$ cat config.mk
export PLATFORM = asap7
export DESIGN_NAME = trans_issue_arbiter
export DESIGN_NICKNAME = d
export VERILOG_FILES = /design/src/rtl/trans_issue_arbiter.sv
export SDC_FILE = /design/constraint.sdc
export NUM_CORES = 1
export LEC_CHECK = 0
export BUFFER_PORTS_ARGS = -buffer_cell BUFx2_ASAP7_75t_R
export CAP_MARGIN = 40
export CORE_AREA = 1 1 24.7 24.9
export CORNER = TC
export CTS_CLUSTER_DIAMETER = 8
export DETAILED_ROUTE_END_ITERATION = 16
export DIE_AREA = 0 0 25.7 25.9
export PLACE_DENSITY = 0.68
export RECOVER_POWER = 100
export REMOVE_ABC_BUFFERS = 1
export SLEW_MARGIN = 20
export SYNTH_ARGS = -nofsm -noshare
export SYNTH_HDL_FRONTEND = slang
export SYNTH_SLANG_ARGS = --single-unit
$ cat constraint.sdc
# times in ps, capacitances in fF
create_clock -name clk -period 330 [get_ports clk]
set_input_delay 66 -clock clk [delete_from_list [all_inputs] [get_ports clk]]
set_output_delay 66 -clock clk [all_outputs]
set_load 2 [all_outputs]
$ cat src/rtl/trans_issue_arbiter.sv
// Round-robin issue arbiter: grants one producer at a time to the validator, injects the
// block-start flag on demand, drops issues that are never acknowledged and counts events.
module trans_issue_arbiter #(
    parameter int N_SRC       = 4,
    parameter int ACK_TIMEOUT = 4096,
    parameter int GW          = $clog2(N_SRC)
) (
    input  logic                 clk,
    input  logic                 rst,
    input  logic                 en_i,
    input  logic                 block_start_i,
    input  logic [N_SRC*128-1:0] src_data_i,
    input  logic [N_SRC-1:0]     src_valid_i,
    output logic [N_SRC-1:0]     src_ready_o,
    output logic [127:0]         data_o,
    output logic                 valid_o,
    input  logic                 ack_i,
    input  logic                 accept_i,
    output logic [GW-1:0]        grant_o,
    output logic                 busy_o,
    output logic [31:0]          issued_cnt_o,
    output logic [31:0]          accepted_cnt_o,
    output logic [31:0]          dropped_cnt_o,
    output logic                 timeout_err_o
);

    localparam int TW = $clog2(ACK_TIMEOUT);
    localparam logic [TW-1:0] TMAX = TW'(ACK_TIMEOUT - 1);

    typedef enum logic [0:0] {StIdle, StIssue} state_t;

    state_t          state;
    logic [GW-1:0]   last_grant;
    logic [GW-1:0]   win;
    logic            win_found;
    logic [GW:0]     rr_sum;
    logic [127:0]    win_data;
    logic [TW-1:0]   tcnt;
    logic            blk_pend;

    // Search starts one past the last grant; one subtraction suffices since the sum < 2*N_SRC.
    always_comb begin
        win       = '0;
        win_found = 1'b0;
        rr_sum    = '0;
        for (int i = 1; i <= N_SRC; i++) begin
            rr_sum = {1'b0, last_grant} + (GW+1)'(i);
            if (rr_sum >= (GW+1)'(N_SRC)) begin
                rr_sum = rr_sum - (GW+1)'(N_SRC);
            end
            if (!win_found && src_valid_i[rr_sum[GW-1:0]]) begin
                win_found = 1'b1;
                win       = rr_sum[GW-1:0];
            end
        end
    end

    always_comb begin
        win_data = src_data_i[0 +: 128];
        for (int k = 0; k < N_SRC; k++) begin
            if (win == GW'(k)) begin
                win_data = src_data_i[k*128 +: 128];
            end
        end
    end

    always_ff @(posedge clk) begin
        if (rst) begin
            state          <= StIdle;
            last_grant     <= GW'(N_SRC - 1);
            grant_o        <= GW'(N_SRC - 1);
            data_o         <= '0;
            valid_o        <= 1'b0;
            src_ready_o    <= '0;
            busy_o         <= 1'b0;
            tcnt           <= '0;
            blk_pend       <= 1'b0;
            issued_cnt_o   <= '0;
            accepted_cnt_o <= '0;
            dropped_cnt_o  <= '0;
            timeout_err_o  <= 1'b0;
        end else begin
            src_ready_o <= '0;
            if (accept_i) begin
                accepted_cnt_o <= accepted_cnt_o + 32'd1;
            end
            if (block_start_i) begin
                blk_pend <= 1'b1;
            end
            case (state)
                StIdle: begin
                    if (en_i && win_found) begin
                        // A block-start pulse on the grant edge is consumed by this grant.
                        data_o      <= {win_data[127:10], win_data[9] | blk_pend | block_start_i,
                                        win_data[8:0]};
                        blk_pend    <= 1'b0;
                        src_ready_o <= {{(N_SRC-1){1'b0}}, 1'b1} << win;
                        valid_o     <= 1'b1;
                        grant_o     <= win;
                        tcnt        <= '0;
                        busy_o      <= 1'b1;
                        state       <= StIssue;
                    end
                end
                StIssue: begin
                    if (ack_i) begin
                        valid_o      <= 1'b0;
                        busy_o       <= 1'b0;
                        last_grant   <= grant_o;
                        issued_cnt_o <= issued_cnt_o + 32'd1;
                        state        <= StIdle;
                    end else if (tcnt == TMAX) begin
                        valid_o       <= 1'b0;
                        busy_o        <= 1'b0;
                        last_grant    <= grant_o;
                        dropped_cnt_o <= dropped_cnt_o + 32'd1;
                        timeout_err_o <= 1'b1;
                        state         <= StIdle;
                    end else begin
                        tcnt <= tcnt + 1'b1;
                    end
                end
                default: state <= StIdle;
            endcase
        end
    end

endmodule

==> impl_metrics.toml, run 1 <==
[cells_and_area]
drive_above_1_share_pct = 50.9
nets = 3130
final_util_pct = 50.6
n_antenna_cell = 0
syn_to_final_growth_pct = 38.7
final_common_cell = "BUFx2"
layout.cells.most_common_list = "BUFx2 (802), AND2x2 (302), AO21x1 (268)"

[power_and_ir_drop]
ir_worst_vdd_mv = 3.79
pwr_density_cell_mw_per_mm2 = 9250
pwr-share-seq_pct = 37.1
p_leak_nw = 279
p_comb_share_pct = 24.9
clock_power_share_pct = 38.1
power.switching_mw = 0.768
switching_share_pct = 29.2
p_int_mw = 1.86

[clock_network]
cts_tree = "built"
insertion_delay_ps = 93
numCtsBuffers = 25
htree_levels = 1
clockRootBuffer = "BUFx8"
cts_sinks = 248
clk_pin_slew_ps = 16
ctsLongestPathBuffers = 3

[synth]
avgSynthCellArea_sq_um = 0.113
synth_top_area_share_pct = 35.3
synth_warnings = 1
synth_largest_area_cell = "DFFHQNx1"
synth_area_leaders = "DFFHQNx1 (35%), AND2x2 (13%), AO21x1 (11%)"
yosysSeqAreaShare_pct = 35.3
syn_inst = 1806
netlist_area_sq_um = 205
ys_types = 29
synth-seq-cells = 248

[drt]
viasPerCell = 7.32
first_pass_iters = 4
wl_per_cell_um = 2.70
route.detailed.drc = 0
wl_um = 7570
ant_nets = 0
drtIter0Drc = 352
vias = 20499

[sta]
hold_ws_ps = 15.1
fmax_mhz = 2910
timing.final.crit_share_pct = 104
timing.final.crit_period_ps = 344
setup_viol = 49
relSlewSlack_pct = 49.7
finalHoldViolCount = 0
setup_slack_ps = -13.5
worst_slew_pin_slew_ps = 161
finClkSkew_ps = 8.74
rsz0062_at_grt = "yes"
report.final.slew_viol_count = 0

[grt]
grt_pass1_wl_um = 10800
grt_max_degree = 84
gr-total-overflow = 0
track_usage_pct = 13.0
grt_pass1_vias = 19553

[critical_path]
r2r_end = "issued_cnt_o[26]"
cp-end-kind = "flop"
slowest_stage = "OR5x1"
rrSetupSlack_ps = -14
critPathMaxFanout = 7
regToRegStartpoint = "issued_cnt_o[0]"
startpoint_type = "flop"
slowest_delay_ps = 61
r2r_cells = 7
critPathMostFrequentCell = "OR5x1"
critical_path_class = "flop to flop"
crit_chain = "OR3x1, OR5x1, OR5x1, BUFx6f, OR5x1, XNOR2x2, AND2x2"
crit_arrival_ps = 424
crit_required_ps = 410

[min_path]
hp-class = "input pin to flop"
min_from = "src_data_i[210]"
whs_endpoint = "data_o[82]"
hold_depth = 3

[placement]
gp_congestion = 0.624
preCtsSetupSlack_ps = -33.8
numPortBuffers = 754
dp.final_hpwl_um = 6130

[floorplanning]
dieHeight_um = 25.9
die_w_um = 25.7
core-area_sq_um = 562
rows = 88
dieArea_sq_um = 666
ios = 755
initial_core_util_pct = 36.5

[run]
drv_cap = 0

[status]
violations = "setup timing"
status = "complete, but fails checks"
-- layer usage --
layer / GRT usage [%] / share of wire (%) / routed length [um] / vias up
M2: 25.5 / 31 / 2360 / 10380
M1: - / - / - / 7747
M4: 7.80 / 16 / 1220 / 539
M3: 22.9 / 41 / 3120 / 1811
M7: 0 / 0 / 0 / -
M6: 0 / 0.026 / 2 / 8
M5: 8.59 / 11 / 860 / 14
-- state kept, by name (all words and copies together), names as in the netlist, 2 cells and up --
register / cells
accepted_cnt_o: 32
grant_o: 2
last_grant: 2
data_o: 128
tcnt: 12
src_ready_o: 4
issued_cnt_o: 32
dropped_cnt_o: 32
-- cell type report --
cell class | instances | area, sq um
clock inverter | 17 | 4.23
fill | 2911 | 278
sequential | 248 | 72.3
clock buffer | 27 | 7.77
tap | 176 | 5.13
timing repair buffer | 912 | 72.2
multi-input combinational | 1167 | 112
inverter | 254 | 11.1
-- repair_timing --
action,in CTS,in global routing
setup endpoints to repair,17,51
setup buffers,0,11
cloned,0,4
gates resized for setup,1,16
hold buffers,1,0
endpoints found under the hold margin,1,0
pin swaps,4,20
-- worst max-delay path by stage --
stage / startpoint / end / slack, ps / cells after the start
floorplan: src_valid_i[0] / data_o[18] / -536 / 6
global placement: ack_i / issued_cnt_o[26] / -33 / 8
detailed placement: ack_i / issued_cnt_o[22] / -34 / 8
CTS: accepted_cnt_o[4] / accepted_cnt_o[31] / -12 / 6
global route: issued_cnt_o[0] / issued_cnt_o[26] / -21 / 7
finish: issued_cnt_o[0] / issued_cnt_o[26] / -14 / 7
-- worst max-delay path, delay by kind of cell (launching register included) --
kind / cells / cell delay [ps]
flops: 1 / 53
buf+inv: 1 / 25
xor+xnor: 1 / 31
simple gates: 5 / 222
-- power by group through the flow --
stage	Combinational (mW)	Clock, mW	Sequential [mW]
after global routing	0.680	1.04	0.975
after global placement	0.639	0	1.00
after floorplan	0.446	0	1.00
after detailed placement	0.642	0	1.00
after CTS	0.644	1.01	0.976
final	0.654	1.00	0.975
-- per-stage QoR --
stage                     TNS, ps  total power, mW  instance area, sq um  std cells
after floorplan            -77138             1.45                   195       1668
after global placement       -905             1.64                   271       2741
after detailed placement    -1118             1.64                   271       2741
after CTS                    -111             2.63                   283       2786
after global routing         -782             2.70                   284       2801
final                        -274             2.63                   284       2801
-- synth_stat cells --
cell type,instances
AOI211x1,1
INVx1,254
OR4x1,36
AND4x1,1
OA21x2,8
AOI21x1,8
OAI22x1,1
XNOR2x2,33
OAI21x1,25
BUFx6f,2
OA31x2,1
NOR2x1,10
BUFx2,134
OA211x2,8
AO221x1,2
AO21x1,268
AND2x2,302
BUFx3,2
OR3x1,182
AND3x1,65
AO32x1,127
OR2x2,21
NOR3x1,1
NAND3x1,1
XNOR2x1,1
OR5x1,20
DFFHQNx1,248
AND3x2,2
NAND2x1,42
-- logic make-up (layout without fill, tap and decap cells) --
logic type | Yosys count | in the layout | synth area share, %
AO/OA/AOI/OAI | 449 | 450 | 21.8
XOR/XNOR | 34 | 34 | 2.67
flip-flops | 248 | 248 | 35.3
buffers and inverters | 392 | 1210 | 10.4
AND/OR/NAND/NOR | 683 | 683 | 29.8
Power figures use the tool's default switching activity.
==> run 2, diff against run 1 <==
--- a/config.mk
+++ b/config.mk
@@ -7,12 +7,13 @@
 export LEC_CHECK = 0
 export BUFFER_PORTS_ARGS = -buffer_cell BUFx2_ASAP7_75t_R
 export CAP_MARGIN = 40
-export CORE_AREA = 1 1 24.7 24.9
+export CELL_PAD_IN_SITES_DETAIL_PLACEMENT = 0
+export CELL_PAD_IN_SITES_GLOBAL_PLACEMENT = 1
+export CORE_UTILIZATION = 32
 export CORNER = TC
 export CTS_CLUSTER_DIAMETER = 8
 export DETAILED_ROUTE_END_ITERATION = 16
-export DIE_AREA = 0 0 25.7 25.9
-export PLACE_DENSITY = 0.68
+export PLACE_DENSITY_LB_ADDON = 0.1
 export RECOVER_POWER = 100
 export REMOVE_ABC_BUFFERS = 1
 export SLEW_MARGIN = 20
==> run 2 against run 1 <==
The run still ends with setup timing unresolved; hold slack got worse by 6.9 ps; die area rose by 12%; clock-buffer cell count is 12 higher; non-clock buffer count down 6; setup slack improved by 4.1 ps; total power up 6.0%; final cell count grew 2.1%; sequential power is essentially flat; flip-flop and latch count unchanged; critical endpoint is now accepted_cnt_o[29].
==> impl_metrics.toml, run 2 (synthesis gave the netlist of run 1 again) <==
[drt]
drtIter0Drc = 306
viasPerCell = 6.87
dr_wl_m4_um = 1270
first_pass_iters = 4
vias = 19647
wl_per_cell_um = 2.81
wl_um = 8020
wl_m3_um = 2960
route.detailed.drc = 0
drt-m2-wl_um = 2730
ant_nets = 0

[placement]
dp.final_hpwl_um = 6570
gp_congestion = 0.606
numPortBuffers = 754
dp_cells = 2793

[cells_and_area]
drive_above_1_share_pct = 50.9
nets = 3128
regMostFlops = "data_o"
multi_input_area_sq_um = 111
regArea_sq_um = 72.3
syn_to_final_growth_pct = 39.5
n_antenna_cell = 0
fillerInstances = 3640
layout.cells.most_common_list = "BUFx2 (787), AND2x2 (301), AO21x1 (267)"
largest_reg_flops = 128
final_common_cell = "BUFx2"
fin_cells = 2860

[sta]
relSlewSlack_pct = 55.4
worst_slew_pin_slew_ps = 143
timing.final.crit_period_ps = 339
timing.final.crit_share_pct = 103
setup_viol = 14
fmax_mhz = 2950
report.final.slew_viol_count = 0
finClkSkew_ps = 9.11
rsz0062_at_grt = "yes"
finalHoldViolCount = 0
setup_slack_ps = -9.47
setup_tns_ps = -71.5

[clock_network]
clk_pin_slew_ps = 13
ctsLongestPathBuffers = 3
numCtsBuffers = 30
clockRootBuffer = "BUFx8"
cts_tree = "built"
cts_sinks = 248
htree_levels = 1
insertion_delay_ps = 100

[min_path]
hp-class = "input pin to flop"
min_from = "src_data_i[246]"
hold_depth = 3
whs_endpoint = "data_o[118]"

[grt]
grt_pass1_vias = 19078
track_usage_pct = 12.5
grt_pass1_wl_um = 11300
grt_max_degree = 80
gr-total-overflow = 0

[critical_path]
regToRegStartpoint = "accepted_cnt_o[3]"
r2r_end = "accepted_cnt_o[29]"
crit_arrival_ps = 425
r2r_cells = 6
crit_required_ps = 416
critPathMaxFanout = 7
startpoint_type = "flop"
cp-end-kind = "flop"
rrSetupSlack_ps = -9
critical_path_class = "flop to flop"

[floorplanning]
ios = 755
dieArea_sq_um = 745
die_w_um = 27.3
rows = 93
core-area_sq_um = 635
initial_core_util_pct = 32.3
dieHeight_um = 27.3

[power_and_ir_drop]
p_leak_nw = 280
ir_worst_vdd_mv = 4.73
pwr_density_cell_mw_per_mm2 = 9760

[status]
violations = "setup timing"
status = "complete, but fails checks"

[run]
drv_cap = 0
run 2: how the worst max path moves through the flow:
stage | slack, ps | endpoint | startpoint | cells past startpoint
after detailed placement | -28 | issued_cnt_o[22] | ack_i | 8
after global placement | -28 | issued_cnt_o[22] | ack_i | 8
final | -9 | accepted_cnt_o[29] | accepted_cnt_o[3] | 6
after floorplan | -536 | data_o[18] | src_valid_i[0] | 6
after global routing | -20 | accepted_cnt_o[29] | accepted_cnt_o[3] | 6
after CTS | -18 | issued_cnt_o[26] | issued_cnt_o[2] | 7
run 2: layout make-up:
type                            count  area share, %
Clock inverter                     14          0.975
Clock buffer                       39           3.82
Timing Repair Buffer              906           24.7
Tap cell                          233           2.38
Multi-Input combinational cell   1166           39.0
Inverter                          254           3.89
Sequential cell                   248           25.3
run 2: routing by layer:
layer | global-route usage (%) | share of wire, %
M2 | 24.7 | 34
M3 | 19.8 | 37
M4 | 9.11 | 16
M5 | 9.02 | 13
M6 | 0.109 | 0.10
M7 | 0.121 | 0.10
run 2: repair_timing:
item | CTS | global route
pin swaps | 10 | 13
endpoints found under the setup margin | 19 | 34
setup buffers | 3 | 10
endpoints found under the hold margin | 1 | 0
hold buffers | 1 | 0
cloned | 0 | 0
gates resized for setup | 2 | 2
run 2: metrics by stage:
step                setup WS [ps]  util, %  total power [mW]  instance area (sq um)  hold WS [ps]
CTS                         -17.7     45.0              2.81                    286          3.33
detailed placement          -28.0     42.8              1.64                    271          54.8
global route                -19.8     45.0              2.87                    286          3.60
floorplan                    -536        -              1.45                    195          51.0
global placement            -27.8     42.8              1.64                    271          55.0
finish                      -9.47     45.0              2.79                    286          8.23
run 2: worst max-delay path, stage by stage, from the launching register on:
cell      delay [ps]
DFFHQNx1          53
OR4x1             43
OR5x1             51
OR5x1             55
OR5x2             73
OAI21x1           18
AND3x2            29
run 2: where the power goes:
group          switching, mW  internal, mW
combinational          0.290         0.347
sequential            0.0129         0.965
clock                  0.451         0.722
